--- config.mk ---
export PLATFORM = ihp-sg13g2
export DESIGN_NAME = pc_fetch_ctrl
export DESIGN_NICKNAME = d
export VERILOG_FILES = /design/src/rtl/pc_fetch_ctrl_pkg.sv /design/src/rtl/pc_fetch_ctrl_next_sel.sv /design/src/rtl/pc_fetch_ctrl.sv
export SDC_FILE = /design/constraint.sdc
export NUM_CORES = 1
export LEC_CHECK = 0
export ABC_CLOCK_PERIOD_IN_PS = 2500
export CELL_PAD_IN_SITES_DETAIL_PLACEMENT = 1
export CELL_PAD_IN_SITES_GLOBAL_PLACEMENT = 2
export CORE_MARGIN = 20
export CORE_UTILIZATION = 42
export CTS_CLUSTER_DIAMETER = 30
export DETAILED_ROUTE_END_ITERATION = 7
export DONT_BUFFER_PORTS = 1
export GPL_TIMING_DRIVEN = 0
export PLACE_DENSITY = 0.95
export RECOVER_POWER = 50
export SETUP_SLACK_MARGIN = 0.4
export SLEW_MARGIN = 20
export SYNTH_ARGS = -nofsm -noshare
export SYNTH_HDL_FRONTEND = slang
export SYNTH_SLANG_ARGS = --single-unit
--- constraint.sdc ---
create_clock -name clk -period 2.5 [get_ports clk]
set_input_delay 0.5 -clock clk [delete_from_list [all_inputs] [get_ports clk]]
set_output_delay 0.5 -clock clk [all_outputs]
set_load 0.05 [all_outputs]
--- src/rtl/pc_fetch_ctrl_pkg.sv ---
// Shared constants and state encoding for the fetch PC controller.
package pc_fetch_ctrl_pkg;

   localparam logic [31:0] PC_RESET   = 32'h0000_3000;
   localparam logic [31:0] EXC_VECTOR = 32'h0000_4180;
   localparam logic [31:0] TEXT_LO    = 32'h0000_3000;
   localparam logic [31:0] TEXT_HI    = 32'h0000_6FFC;
   localparam logic [4:0]  EXC_ADEL   = 5'd4;

   typedef enum logic {
      RUN  = 1'b0,
      PEND = 1'b1
   } fetch_state_e;

endpackage

--- src/rtl/pc_fetch_ctrl_next_sel.sv ---
// Combinational priority select of next PC, state and latched branch target.
module pc_next_sel
   import pc_fetch_ctrl_pkg::*;
(
   input  fetch_state_e state_i,
   input  logic [31:0]  pc_i,
   input  logic [31:0]  tgt_i,
   input  logic         advance_i,
   input  logic         exc_req_i,
   input  logic         eret_req_i,
   input  logic [31:0]  epc_i,
   input  logic         br_req_i,
   input  logic [31:0]  br_target_i,
   output logic [31:0]  pc_o,
   output fetch_state_e state_o,
   output logic [31:0]  tgt_o,
   output logic         redirect_o
);

   always_comb begin
      pc_o       = pc_i;
      state_o    = state_i;
      tgt_o      = tgt_i;
      redirect_o = 1'b0;
      if (exc_req_i) begin
         pc_o       = EXC_VECTOR;
         state_o    = RUN;
         tgt_o      = '0;
         redirect_o = 1'b1;
      end else if (eret_req_i) begin
         pc_o       = epc_i;
         state_o    = RUN;
         tgt_o      = '0;
         redirect_o = 1'b1;
      end else if (br_req_i) begin
         if (advance_i) begin
            pc_o       = br_target_i;
            state_o    = RUN;
            redirect_o = 1'b1;
         end else begin
            // F is held: park the target until the fetch can move
            tgt_o   = br_target_i;
            state_o = PEND;
         end
      end else if (advance_i) begin
         if (state_i == PEND) begin
            pc_o       = tgt_i;
            state_o    = RUN;
            redirect_o = 1'b1;
         end else begin
            pc_o = pc_i + 32'd4;
         end
      end
   end

endmodule

--- src/rtl/pc_fetch_ctrl.sv ---
// Fetch PC register and branch-pending state machine.
// Optional PC_ALIGN_CHECK_EN enables the fetch address error flag.
module pc_fetch_ctrl
   import pc_fetch_ctrl_pkg::*;
(
   input  logic        clk,
   input  logic        reset,
   input  logic        stall_i,
   input  logic        im_ready_i,
   input  logic        exc_req_i,
   input  logic        eret_req_i,
   input  logic [31:0] epc_i,
   input  logic        br_req_i,
   input  logic [31:0] br_target_i,
   output logic [31:0] pc_o,
   output logic        pend_o,
   output logic        redirect_o,
   output logic        adel_o,
   output logic [4:0]  exccode_o
);

   fetch_state_e state_q, state_d;
   logic [31:0]  pc_q, pc_d;
   logic [31:0]  tgt_q, tgt_d;
   logic         redirect_q, redirect_d;
   logic         advance;

   assign advance = !stall_i && im_ready_i;

   pc_next_sel u_next_sel (
      .state_i     (state_q),
      .pc_i        (pc_q),
      .tgt_i       (tgt_q),
      .advance_i   (advance),
      .exc_req_i   (exc_req_i),
      .eret_req_i  (eret_req_i),
      .epc_i       (epc_i),
      .br_req_i    (br_req_i),
      .br_target_i (br_target_i),
      .pc_o        (pc_d),
      .state_o     (state_d),
      .tgt_o       (tgt_d),
      .redirect_o  (redirect_d)
   );

   always_ff @(posedge clk) begin
      if (reset) begin
         pc_q       <= PC_RESET;
         state_q    <= RUN;
         tgt_q      <= '0;
         redirect_q <= 1'b0;
      end else begin
         pc_q       <= pc_d;
         state_q    <= state_d;
         tgt_q      <= tgt_d;
         redirect_q <= redirect_d;
      end
   end

   assign pc_o       = pc_q;
   assign pend_o     = (state_q == PEND);
   assign redirect_o = redirect_q;

`ifdef PC_ALIGN_CHECK_EN
   // Flag only; the exception itself comes back in through exc_req_i
   assign adel_o    = (pc_q[1:0] != 2'b00) || (pc_q < TEXT_LO) || (pc_q > TEXT_HI);
   assign exccode_o = adel_o ? EXC_ADEL : 5'd0;
`else
   assign adel_o    = 1'b0;
   assign exccode_o = 5'd0;
`endif

endmodule

== After elaboration in Yosys (flattened, before gate mapping) ==
Cells that the tools add are included.
W data, S select, Z words.
Word-level totals
  register bits after elaboration: 66
  bits of input ports: 71
  output and inout bits: 40
Operators by class
  $add $sub $neg: 1
  multiplexer cells: 15
  bitwise gates (word level): 1
  reduce and logical (&&, ||, !) cells: 8
Operator list (count)
  $mux W32: 5
  $add A32 B3 Y32 const B: 1
  $mux W15: 1
  $mux W1: 9
  $reduce_bool A2 Y1: 2
  $reduce_bool A3 Y1: 1
  $reduce_or A3 Y1: 1
  $reduce_and A2 Y1: 1
  $reduce_or A2 Y1: 1
  $logic_and A1 B1 Y1: 1
  $logic_not A1 Y1: 1
  $not A1 Y1: 1

== Depth between registers and ports, before layout ==
Gate-level depths: netlist (run 1).
  word-level depth: 6
  mapped depth: 8

== Cells and area by module ==
Synthesis (run 1) repeated with hierarchy kept, for this count alone.
Second synthesis, totals
  cell total of the unflattened synthesis: 620
  area, all modules: 8668.7 µm²
Modules (own cells, without submodules)
  pc_next_sel: times used 1, cells each 472, area each 4379.4 µm²
  pc_fetch_ctrl: times used 1, cells each 148, area each 4289.2 µm²

== Worst setup path after synthesis (run 1) ==
Ideal clock, no wire load.
  path type: input to register
  start: in exc_req_i
  end: reg pc_q[30], in the netlist pc_o[30]
  data arrival time: 1406 ps
  data required time: 2380 ps
  setup slack: 974 ps
  stages on the path: 8
  cell sequence: buf_2 > or3_1 > buf_1 > buf_2 > nor4_1 > nand2_1 > mux2_1 > nand3_1
Between the ends
  cells in the longest elaborated chain, start to end: 1
Ends and longest elaborated chain
  start: declaration: line pc_fetch_ctrl.sv:10  | input logic exc_req_i,
  $reduce_or A2 Y1 (no line)
  end signal: assignment: line pc_fetch_ctrl.sv:53  | pc_q <= pc_d;
  end: declaration: line pc_fetch_ctrl.sv:23  | logic [31:0] pc_q, pc_d;
Every way passes these cells.
A chain may end at the register's enable or synchronous reset.

== Worst setup path after layout (run 1) ==
  start: reg state_q, in the netlist pend_o
  end: reg pc_q[8], in the netlist pc_o[8]
Between the ends
  cells in the longest elaborated chain, start to end: 5
Ends and longest elaborated chain
  start: declaration: line pc_fetch_ctrl.sv:22  | fetch_state_e state_q, state_d;
  start signal: assignment: line pc_fetch_ctrl.sv:54  | state_q <= state_d;
  $mux W32: line pc_fetch_ctrl_next_sel.sv:46  | if (state_i == PEND) begin
  $mux W32: line pc_fetch_ctrl_next_sel.sv:45  | end else if (advance_i) begin
  $mux W32: line pc_fetch_ctrl_next_sel.sv:35  | end else if (br_req_i) begin
  $mux W32: line pc_fetch_ctrl_next_sel.sv:30  | end else if (eret_req_i) begin
  $mux W15: line pc_fetch_ctrl_next_sel.sv:25  | if (exc_req_i) begin
Every way passes these cells. The select of a mux whose other input is x is not followed.

==> results of run 1 <==
flip-flops by register name, indices dropped and copies added (netlist names):
signal      cells
redirect_o      1
pc_o           32
pend_o          1
tgt_q          32
synth_stat cells:
library cell | count | area (µm²)
nand2_1 | 116 | 842
dfrbpq_1 | 66 | 3230
a21oi_1 | 58 | 526
buf_1 | 49 | 356
o21ai_1 | 49 | 445
nand3_1 | 39 | 354
nor2_1 | 27 | 196
nor2b_1 | 24 | 218
inv_1 | 17 | 92.5
nor3_1 | 17 | 154
and2_1 | 16 | 145
nand2b_1 | 16 | 145
nand4_1 | 16 | 174
nor4_1 | 12 | 131
mux2_1 | 11 | 200
a221oi_1 | 10 | 145
nand3b_1 | 10 | 127
xor2_1 | 10 | 145
a21o_1 | 8 | 102
a22oi_1 | 8 | 86.8
xnor2_1 | 8 | 116
buf_2 | 7 | 63.5
buf_4 | 6 | 87.1
and3_1 | 5 | 63.5
or2_1 | 4 | 36.3
and4_1 | 3 | 43.5
buf_8 | 3 | 70.8
nor4_2 | 2 | 43.5
and4_2 | 1 | 16.3
or3_1 | 1 | 12.7
or3_2 | 1 | 14.5
or4_1 | 1 | 14.5
tiehi | 1 | 7.26
tielo | 1 | 7.26
per-layer routing:
metal / up-vias / track usage [%] / part of all wire, %
Metal5: - / 0 / 0.12
Metal4: 2 / 0.475 / 4.7
Metal1: 2399 / - / -
Metal2: 2369 / 27.4 / 50
Metal3: 161 / 17.8 / 45
area by class of cell:
cell class	count	area, µm²
repair buffers	44	341
plain buffers	65	572
clock buffers	17	749
clock inverters	14	76.2
fillers	1399	9120
inverters	17	92.5
multi-input cells	473	4500
flip-flops and latches	66	3230
tie cells	72	523
kinds of logic (layout without fill, tap and decap cells):
family,count (synthesis),after routing
other,2,72
XOR/XNOR,18,18
multiplexers,11,11
AO/OA/AOI/OAI,133,133
buffers and inverters,82,157
flip-flops,66,66
AND/OR/NAND/NOR,311,311
critical path, stage by stage, from the launching register on:
cell and delay [ns]:
dfrbpq_1 0.33, buf_1 0.19, buf_1 0.20, buf_1 0.15, buf_2 0.17, buf_1 0.17
buf_2 0.18, buf_1 0.17, buf_2 0.20, nand2b_1 0.11, a21o_1 0.10
metrics by stage:
step           hold slack [ns]  utilization, %
3_5_place_dp             0.289            48.0
4_1_cts                  0.292            52.3
2_1_floorplan            0.275               -
5_1_grt                  0.287            52.5
6_report                 0.297            52.5
3_3_place_gp             0.287            46.5
power breakdown:
group	switching, mW	total, mW	internal [mW]
Sequential	0.0654	1.53	1.47
Combinational	0.169	0.252	0.0827
Clock	0.424	1.40	0.974
Total	0.659	3.18	2.52
path summary, 6_finish.rpt:
kind               end       from  depth (start not counted)
min reg2reg  tgt_q[22]  tgt_q[22]                          2
min          tgt_q[22]  tgt_q[22]                          2
max            pc_o[8]     pend_o                         10
max reg2reg    pc_o[8]     pend_o                         10
repair_timing:
item,4_1_cts,5_1_grt
setup endpoints to repair,8,11
setup buffers,0,3
resized for setup,3,1
pin swaps,0,1
==> metrics.md, run 1 <==
| Metric | Value |
|---|---|
| Yosys cell types | `34` |
| CTS Buf Count | `17` |
| Detail Placement HPWL | `22100 µm` |
| Layout cell share with drive strength beyond 1 | `4.95%` |
| Clock sinks | `66` |
| DRT Pass-1 Iters | `4` |
| Cell Area, Synth | `0.00841 mm²` |
| Slew Limit Fails | `0` |
| Root Driver | `buf_8` |
| CTS tree | `built` |
| Die Y | `about 180 µm` |
| Worst Tran Pin Value | `0.445 ns` |
| RSZ-0062 raised after global routing | `no` |
| Core Area | `0.0192 mm²` |
| Metal4 routed WL | `1290 µm` |
| Failing checks | `max-fanout violations` |
| Synth warn | `1` |
| Min-Delay Path Class | `flop to flop` |
| WL final | `around 27000 µm` |
| Post-route ant nets | `0` |
| Die width | `182 µm` |
| Setup slack after placement | `between 0.15 and 0.2 ns` |
| Clock skew | `0.00698 ns` |
| GP Congestion | `0.528` |
| Largest family of logic cells by synthesized area | `simple AND/OR/NAND/NOR gates` |
| Ant diodes | `0` |
| Final Hold Viols | `0` |
| Arrival @ worst endpoint | `between 2 and 2.5 ns` |
| Cell Area, Placed | `0.00922 mm²` |
| FMAX | `around 480 MHz` |
| Most frequent cells in the layout | `116 x nand2_1, 92 x buf_1, 66 x dfrbpq_1, 66 x tiehi, 58 x a21oi_1` |
| Post-route cell area | `0.0101 mm²` |
| Post-synthesis compound-gate area fraction | `15.5%` |
| IO buf count | `0` |
| Clock-pin slew on the worst setup and hold paths | `0.03 ns` |
| Post-layout nets | `between 800 and 900` |
| H-tree Lvls | `4` |
| Largest net degree at the start of global routing | `17` |
| Number of synthesized register bits | `66` |
| Vias per cell | `6.42` |
| Initial antenna violation count | `0` |
| Simple-gate area share of the yosys netlist | `32.5%` |
| Via count | `4931` |
| Critical Path Source Type | `flop` |
| Tapcells | `0` |
| Overall Power | `3.18 mW` |
| Die Area | `~0.033 mm²` |
| Syn Area/Cell | `13.5 µm²` |
| Final worst setup slack | `0.406 ns` |
| Final period util | `83.8%` |
| Pins over their fanout limit | `1` |
| Area Growth Syn to Fin | `19.8%` |
| CP endpoint kind | `flop` |
| Worst-Skew Late Latency | `0.30 ns` |
| Vias in the first global route | `4947` |
| Initial Utilization | `43.8%` |
| Tmin final | `2.09 ns` |
| Final Instance Count excl. Fillers | `768` |
| Most common cell after layout, fill and taps aside | `nand2_1` |
| Post-Synthesis Cells | `a little over 600` |
| Max-slew headroom | `between 80% and 90%` |
| Metal3 WL | `12300 µm` |
| Gr ovfl total | `0` |
| Hold bufs inserted after CTS | `0` |
| Seq/Total Area, Yosys | `38.4%` |
| Cell area power density | `~320 mW/mm²` |
| DP Cell Count | `734` |
| Cell row count | `36` |
| First-pass GRT wire length | `39700 µm` |
| CTS Buffer Depth | `2` |
| Critical-path maximum fanout | `8` |
| VDD IR max | `about 8000 µV` |
| Total Routing Usage GR | `roughly 11%` |
| Crit path required time | `between 2 and 3 ns` |
| Max-cap violations | `0` |
| Setup TNS | `0 ns` |
| Xor/xnor share of the synthesized area | `approximately 3.1%` |
| Status | `finished with violations` |
| Register-to-register setup slack | `0.41 ns` |
| Ports | `roughly 110` |
| Starting DRC count in detailed routing | `around 370` |
| Mux cell area share after synthesis | `2.37%` |
| Drt wl/cell | `35.7 µm` |
| Leakage power | `540 nW` |
| DRC viols | `0` |
| Final setup fails | `0` |
| Kind of critical path | `flop to flop` |
| Wire length on Metal2 | `between 10000 and 15000 µm` |
Power figures use the tool's default switching activity.
==> run 2, diff against run 1 <==
ABC_AREA = 1   (was unset)
ABC_CLOCK_PERIOD_IN_PS = 1800   (was 2500)
CORE_UTILIZATION = 35   (was 42)
PLACE_DENSITY = 0.89   (was 0.95)
clock period = 1.8 ns   (was 2.5 ns; I/O delays follow)
==> metrics.md, run 2 <==
| Metric | Value |
|---|---|
| Status | `finished with violations` |
| Failing checks | `max-fanout violations, negative setup slack` |
| Most frequent cells in the layout | `95 x a21oi_1, 84 x buf_1, 75 x inv_1` |
| Metal3 Use GR | `14.7% (-3.1 points)` |
| Setup slack after placement | `-1.25 ns (-1.44 ns)` |
| Root Driver | `buf_8` |
| Gr ovfl total | `0 (unchanged)` |
| DRT Pass-1 Iters | `4 (unchanged)` |
| RSZ-0062 raised after global routing | `yes` |
| Critical path's slowest cell | `dfrbpq_2` |
| Synth warn | `1 (unchanged)` |
| Die width | `184 µm (+1.4%)` |
| Seq/Total Area, Yosys | `44.5% (+6.0 points)` |
| Clock sinks | `66 (unchanged)` |
| Post-Synthesis Cells | `532 (-15%)` |
| Buffers plus inverters on the worst setup path | `18 (+10)` |
| Yosys top cell area share | `44.5% (+6.0 points)` |
| Leakage power | `631 nW (+17%)` |
| First-pass GRT wire length | `35700 µm (-10%)` |
| CTS Buf Count | `17 (unchanged)` |
| DRC viols | `0 (unchanged)` |
| Arrival @ worst endpoint | `2.69 ns (+0.42 ns)` |
| Worst hold endpoint | `pc_o[14]` |
| Clock skew | `0.00304 ns (-0.00394 ns)` |
| Vias in the first global route | `4520 (-8.6%)` |
| Levels on crit path | `26 (+16)` |
| Top post-synthesis cells by count | `101 x a21oi_1, 66 x dfrbpq_1, 66 x o21ai_1` |
| Post-route ant nets | `0 (unchanged)` |
| Metal4 Use GR | `0.548% (+0.073 points)` |
| FMAX | `397 MHz (-17%)` |
| Post-layout nets | `786 (-5.0%)` |
| H-tree Lvls | `4 (unchanged)` |
| Tmin final | `2.52 ns (+0.424 ns)` |
| Die Y | `184 µm (+1.4%)` |
| Area Growth Syn to Fin | `32.6%` |
| Top Family by Delay on Critical Path | `buffers and inverters` |
| Ports | `111 (unchanged)` |
| Final Hold Viols | `0 (unchanged)` |
| VDD IR max | `8860 µV (+11%)` |
| Final period util | `140% (+56 points)` |
| Die Area | `0.0339 mm² (+2.9%)` |
| Cell Area, Synth | `0.00727 mm² (-14%)` |
| Count leader, synth | `a21oi_1` |
| Final worst setup slack | `-0.718 ns (-1.12 ns)` |
| Most common cell after layout, fill and taps aside | `a21oi_1` |
| Total Routing Usage GR | `9.83% (-1.3 points)` |
| IO buf count | `0 (unchanged)` |
| Syn Area/Cell | `13.7 µm² (+1.2%)` |
| Layout cell share with drive strength beyond 1 | `15.0% (+10 points)` |
| Critical Path Source Type | `flop` |
| WL final | `24600 µm (-10%)` |
| Initial antenna violation count | `0 (unchanged)` |
| Final setup fails | `25 (+25)` |
| Kind of critical path | `flop to flop` |
| Critical R2R Launch | `pc_o[2]` |
| Cell area power density | `455 mW/mm² (+44%)` |
| CTS Buffer Depth | `2 (unchanged)` |
| Gr busiest metal | `Metal2` |
| Largest net degree at the start of global routing | `17 (unchanged)` |
| Slew Limit Fails | `0 (unchanged)` |
| Vias per cell | `6.08 (-5.3%)` |
| Tapcells | `0 (unchanged)` |
| Worst-Skew Late Latency | `0.30 ns (about the same)` |
| Starting DRC count in detailed routing | `317 (-13%)` |
| Crit path required time | `1.97 ns (-0.71 ns)` |
| Synth area leaders | `dfrbpq_1 44%, a21oi_1 13%, o21ai_1 8.2%` |
| RR Endpoint | `pc_o[11]` |
| Ant diodes | `0 (unchanged)` |
| Yosys cell types | `30 (-12%)` |
| GP Congestion | `0.506 (-4.1%)` |
| Via count | `4425 (-10%)` |
| Drt wl/cell | `33.8 µm (-5.1%)` |
| Clock-pin slew on the worst setup and hold paths | `0.03 ns (about the same)` |
| CP peak stage delay | `0.28 ns (-0.05 ns)` |
| CTS tree | `built` |
| Most used DFF post-synth | `dfrbpq_1` |
| Cell row count | `37 (+2.8%)` |
| Core Area | `0.0201 mm² (+4.9%)` |
| Initial Utilization | `36.1% (-7.7 points)` |
| Number of synthesized register bits | `66 (unchanged)` |
| GR Layer Usage Metal2 | `25.5% (-2.0 points)` |
| Register-to-Register Path Depth | `26 (+16)` |
| CP endpoint kind | `flop` |
| Dominant cell type by area after synthesis | `dfrbpq_1` |
| Worst hold path cell count | `1 (-1)` |
| Detail Placement HPWL | `18300 µm (-17%)` |
| Min-Delay Path Class | `input port to flop` |
| Worst Tran Pin Value | `0.416 ns (-0.0292 ns)` |
| Setup TNS | `-12.69 ns (-12.69 ns)` |
| Critical-path maximum fanout | `4 (-4)` |
| Max-cap violations | `0 (unchanged)` |
| Max-slew headroom | `83.4% (+1.2 points)` |
| Pins over their fanout limit | `1 (unchanged)` |
| Hold_sp | `reset` |
| Register-to-register setup slack | `-0.72 ns (-1.12 ns)` |
## run 2: how the worst max path moves through the flow
stage,from,end,slack [ns]
4_1_cts,pc_o[2],pc_o[31],-0.55
3_5_place_dp,pc_o[2],pc_o[31],-1.25
2_1_floorplan,pc_o[3],pc_o[31],-0.57
3_3_place_gp,pc_o[3],pc_o[31],-1.17
5_1_grt,pc_o[2],pc_o[11],-0.87
6_report,pc_o[2],pc_o[11],-0.72
## run 2: stage by stage
| step | instances | util [%] | hold slack [ns] | area [µm²] | power [mW] |
|---|---|---|---|---|---|
| 5_1_grt | 728 | 47.9 | 0.101 | 9650 | 4.51 |
| 4_1_cts | 719 | 46.5 | 0.105 | 9360 | 4.38 |
| 3_3_place_gp | 602 | 38.7 | 0.278 | 7800 | 2.41 |
| 3_5_place_dp | 633 | 39.8 | 0.283 | 8020 | 2.44 |
| 6_report | 728 | 47.9 | 0.117 | 9650 | 4.39 |
| 2_1_floorplan | 602 | - | 0.266 | 7800 | 2.33 |
## run 2: what timing repair did
item,in CTS,in global routing
pin swaps,14,29
gates cloned,0,0
hold buffers,0,0
endpoints found under the setup margin,45,38
gates resized for setup,32,50
setup buffers,54,9
## run 2: per-layer routing
layer / vias up / wire, µm
Metal5: - / 0
Metal4: 0 / 1220
Metal3: 131 / 10400
Metal2: 2113 / 13100
Metal1: 2181 / -
## run 2: where the power goes
group	total (mW)	switching, mW	internal (mW)
registers	2.13	0.0904	2.04
logic	0.309	0.216	0.0935
clock network	1.94	0.583	1.36
## run 2: logic make-up (layout without fill, tap and decap cells)
family / Yosys count / in the layout / synth area share (%)
compound gates: 203 / 203 / 26.6
xor+xnor: 4 / 4 / 0.798
buf+inv: 105 / 231 / 10.3
flops: 66 / 66 / 44.5
other cells: 2 / 72 / 0.200
simple gates: 152 / 152 / 17.6
## run 2: final cells by class
class / instances / area [µm²]
fill: 1477 / 10500
multi-input combinational: 359 / 3390
sequential: 66 / 3240
timing repair buffer: 94 / 896
clock buffer: 18 / 757
tie: 72 / 523
buffer: 39 / 386
inverter: 66 / 376
clock inverter: 14 / 76.2
==> run 3, diff against run 2 <==
PLACE_DENSITY = 0.84   (was 0.89)
==> metrics.md, run 3 (synthesis gave the netlist of run 2 again) <==
| Metric | Value |
|---|---|
| Final setup fails | `27 (+8.0%)` |
| Leakage power | `622 nW (-1.3%)` |
| DRC viols | `0 (unchanged)` |
| CTS Buffer Depth | `2 (unchanged)` |
| Initial Utilization | `36.1% (unchanged)` |
| FMAX | `377 MHz (-5.1%)` |
| WL final | `24800 µm (+0.48%)` |
| Internal Power | `3.50 mW (about the same)` |
| Final Instance Count excl. Fillers | `740 (+1.6%)` |
| Largest net degree at the start of global routing | `17 (unchanged)` |
| RSZ-0062 raised after global routing | `yes` |
| Final period util | `147% (+7.5 points)` |
| Cell row count | `37 (unchanged)` |
| Area Growth Syn to Fin | `33.1%` |
| Gr ovfl total | `0 (unchanged)` |
| GP Congestion | `0.501 (-1.2%)` |
| Final Hold Viols | `0 (unchanged)` |
| Initial antenna violation count | `0 (unchanged)` |
| IO buf count | `0 (unchanged)` |
| Final hold slack | `0.116 ns (-0.00162 ns)` |
| Number of fill cells in the layout | `1503 (+1.8%)` |
| Ports | `111 (unchanged)` |
| Post-layout nets | `798 (+1.5%)` |
| Sequential Power Share | `48.6% (about the same)` |
| Root Driver | `buf_8` |
| Register-to-Register Path Depth | `31 (+19%)` |
| Clock skew | `0.00314 ns (+0.0000993 ns)` |
| Most numerous cell on the critical path | `buf_1` |
| Setup TNS | `-13.73 ns (-1.04 ns)` |
| Arrival @ worst endpoint | `2.82 ns (+0.13 ns)` |
| Starting DRC count in detailed routing | `239 (-25%)` |
| Switching pwr | `0.893 mW (+0.45%)` |
| RR Endpoint | `pc_o[5]` |
| Critical R2R Launch | `pc_o[2]` |
| Crit path required time | `1.97 ns (about the same)` |
| CTS tree | `built` |
| CTS Buf Count | `17 (unchanged)` |
| Clock sinks | `66 (unchanged)` |
| Max-cap violations | `0 (unchanged)` |
| CP peak stage delay | `0.28 ns (about the same)` |
| Total Routing Usage GR | `9.90% (+0.067 points)` |
| Most frequent cells in the layout | `102 x buf_1, 94 x a21oi_1, 74 x inv_1` |
| Ant diodes | `0 (unchanged)` |
| Tmin final | `2.65 ns (+0.134 ns)` |
| H-tree Lvls | `4 (unchanged)` |
| Cell Area, Placed | `0.00802 mm² (unchanged)` |
| Die Y | `184 µm (unchanged)` |
| Die Area | `0.0339 mm² (unchanged)` |
| First-pass GRT wire length | `35900 µm (+0.55%)` |
| Critical-path maximum fanout | `4 (unchanged)` |
| Part of the power in the clock network | `44.3% (about the same)` |
| Detail Placement HPWL | `18400 µm (+0.29%)` |
| Die width | `184 µm (unchanged)` |
| Worst Tran Pin Value | `0.418 ns (+0.00249 ns)` |
| Tapcells | `0 (unchanged)` |
| Worst-Skew Late Latency | `0.30 ns (about the same)` |
| Comb pwr share | `7.1% (about the same)` |
| Critical path's slowest cell | `dfrbpq_2` |
| CP endpoint kind | `flop` |
| Drt wl/cell | `33.5 µm (-1.1%)` |
| Slew Limit Fails | `0 (unchanged)` |
| Critical Path End | `pc_o[5]` |
| DRT Pass-1 Iters | `4 (unchanged)` |
| Vias in the first global route | `4494 (-0.58%)` |
| Post-route ant nets | `0 (unchanged)` |
| DP Cell Count | `633 (unchanged)` |
| Layout cell share with drive strength beyond 1 | `14.5% (-0.51 points)` |
| Cell area power density | `454 mW/mm² (-0.25%)` |
| Sw Share | `20.3% (+0.065 points)` |
| Core Area | `0.0201 mm² (unchanged)` |
| Register-to-register setup slack | `-0.85 ns (-0.13 ns)` |
| Status | `finished with violations` |
| Hold bufs inserted after CTS | `0 (unchanged)` |
| Most common cell after layout, fill and taps aside | `buf_1` |
| Max-slew headroom | `83.3% (-0.099 points)` |
| Clock-pin slew on the worst setup and hold paths | `0.03 ns (about the same)` |
| Failing checks | `max-fanout violations, negative setup slack` |
| VDD IR max | `10200 µV (+15%)` |
| Vias per cell | `5.89 (-3.1%)` |
| Critical path startpoint | `pc_o[2]` |
| Min-Delay Path Class | `input port to flop` |
| Kind of critical path | `flop to flop` |
| Critical Path Source Type | `flop` |
| Final worst setup slack | `-0.853 ns (-0.134 ns)` |
| Pins over their fanout limit | `1 (unchanged)` |
| Post-route cell area | `0.00968 mm² (+0.38%)` |
| Via count | `4360 (-1.5%)` |
[run 3: changes by cell type in the layout (fill, tap and decap cells not counted), moves of 2 or more]
cell and delta:
nor3_2 -2, buf_8 -3, nor3_1 +2, nand2_1 -2, buf_2 -2, buf_1 +18
nand2_2 +2
[run 3: critical path, delay by kind of cell (launching register included)]
family	cells	cell delay, ns
simple gates	6	0.48
flops	1	0.28
compound gates	2	0.14
buf+inv	23	1.59
[run 3: worst min path at each step]
stage | start | end | cells after the start
floorplan | tgt_q[3] | tgt_q[3] | 2
global placement | tgt_q[3] | tgt_q[3] | 2
detailed placement | tgt_q[3] | tgt_q[3] | 2
CTS | reset | pc_o[14] | 1
global route | reset | pc_o[14] | 1
finish | reset | pc_o[14] | 1
[run 3: power by group through the flow]
stage	Combinational (mW)	Clock (mW)	Sequential, mW
2_1_floorplan	0.196	0	2.14
3_3_place_gp	0.264	0	2.15
3_5_place_dp	0.291	0	2.15
4_1_cts	0.298	1.97	2.13
5_1_grt	0.347	2.03	2.14
6_report	0.311	1.95	2.13
[run 3: per-stage QoR]
stage                     setup slack [ns]  power (mW)  utilization [%]
after floorplan                     -0.568        2.33                -
after global placement               -1.22        2.41             38.7
after detailed placement             -1.31        2.44             39.8
after CTS                           -0.591        4.40             46.9
after global routing                -0.950        4.52             48.1
final                               -0.853        4.39             48.1
[run 3: repair_timing]
action,in CTS,in global routing
endpoints found under the setup margin,44,44
gates resized for setup,28,44
setup buffers,65,10
pin swaps,8,23
[run 3: area by class of cell]
class,count,area (µm²),share of cell area [%]
Multi-Input combinational cell,359,3390,35.1
Inverter,66,381,3.93
Sequential cell,66,3240,33.5
Timing Repair Buffer,106,918,9.48
Buffer,39,392,4.05
Tie cell,72,523,5.40
Clock inverter,14,76.2,0.787
Clock buffer,18,757,7.81
[run 3: routing by layer]
layer / routed length (µm) / up-vias / track usage [%]
Metal1: - / 2206 / -
Metal2: 13100 / 2033 / 25.5
Metal3: 10600 / 121 / 14.9
Metal4: 1060 / 0 / 0.481
Metal5: 0 / - / 0
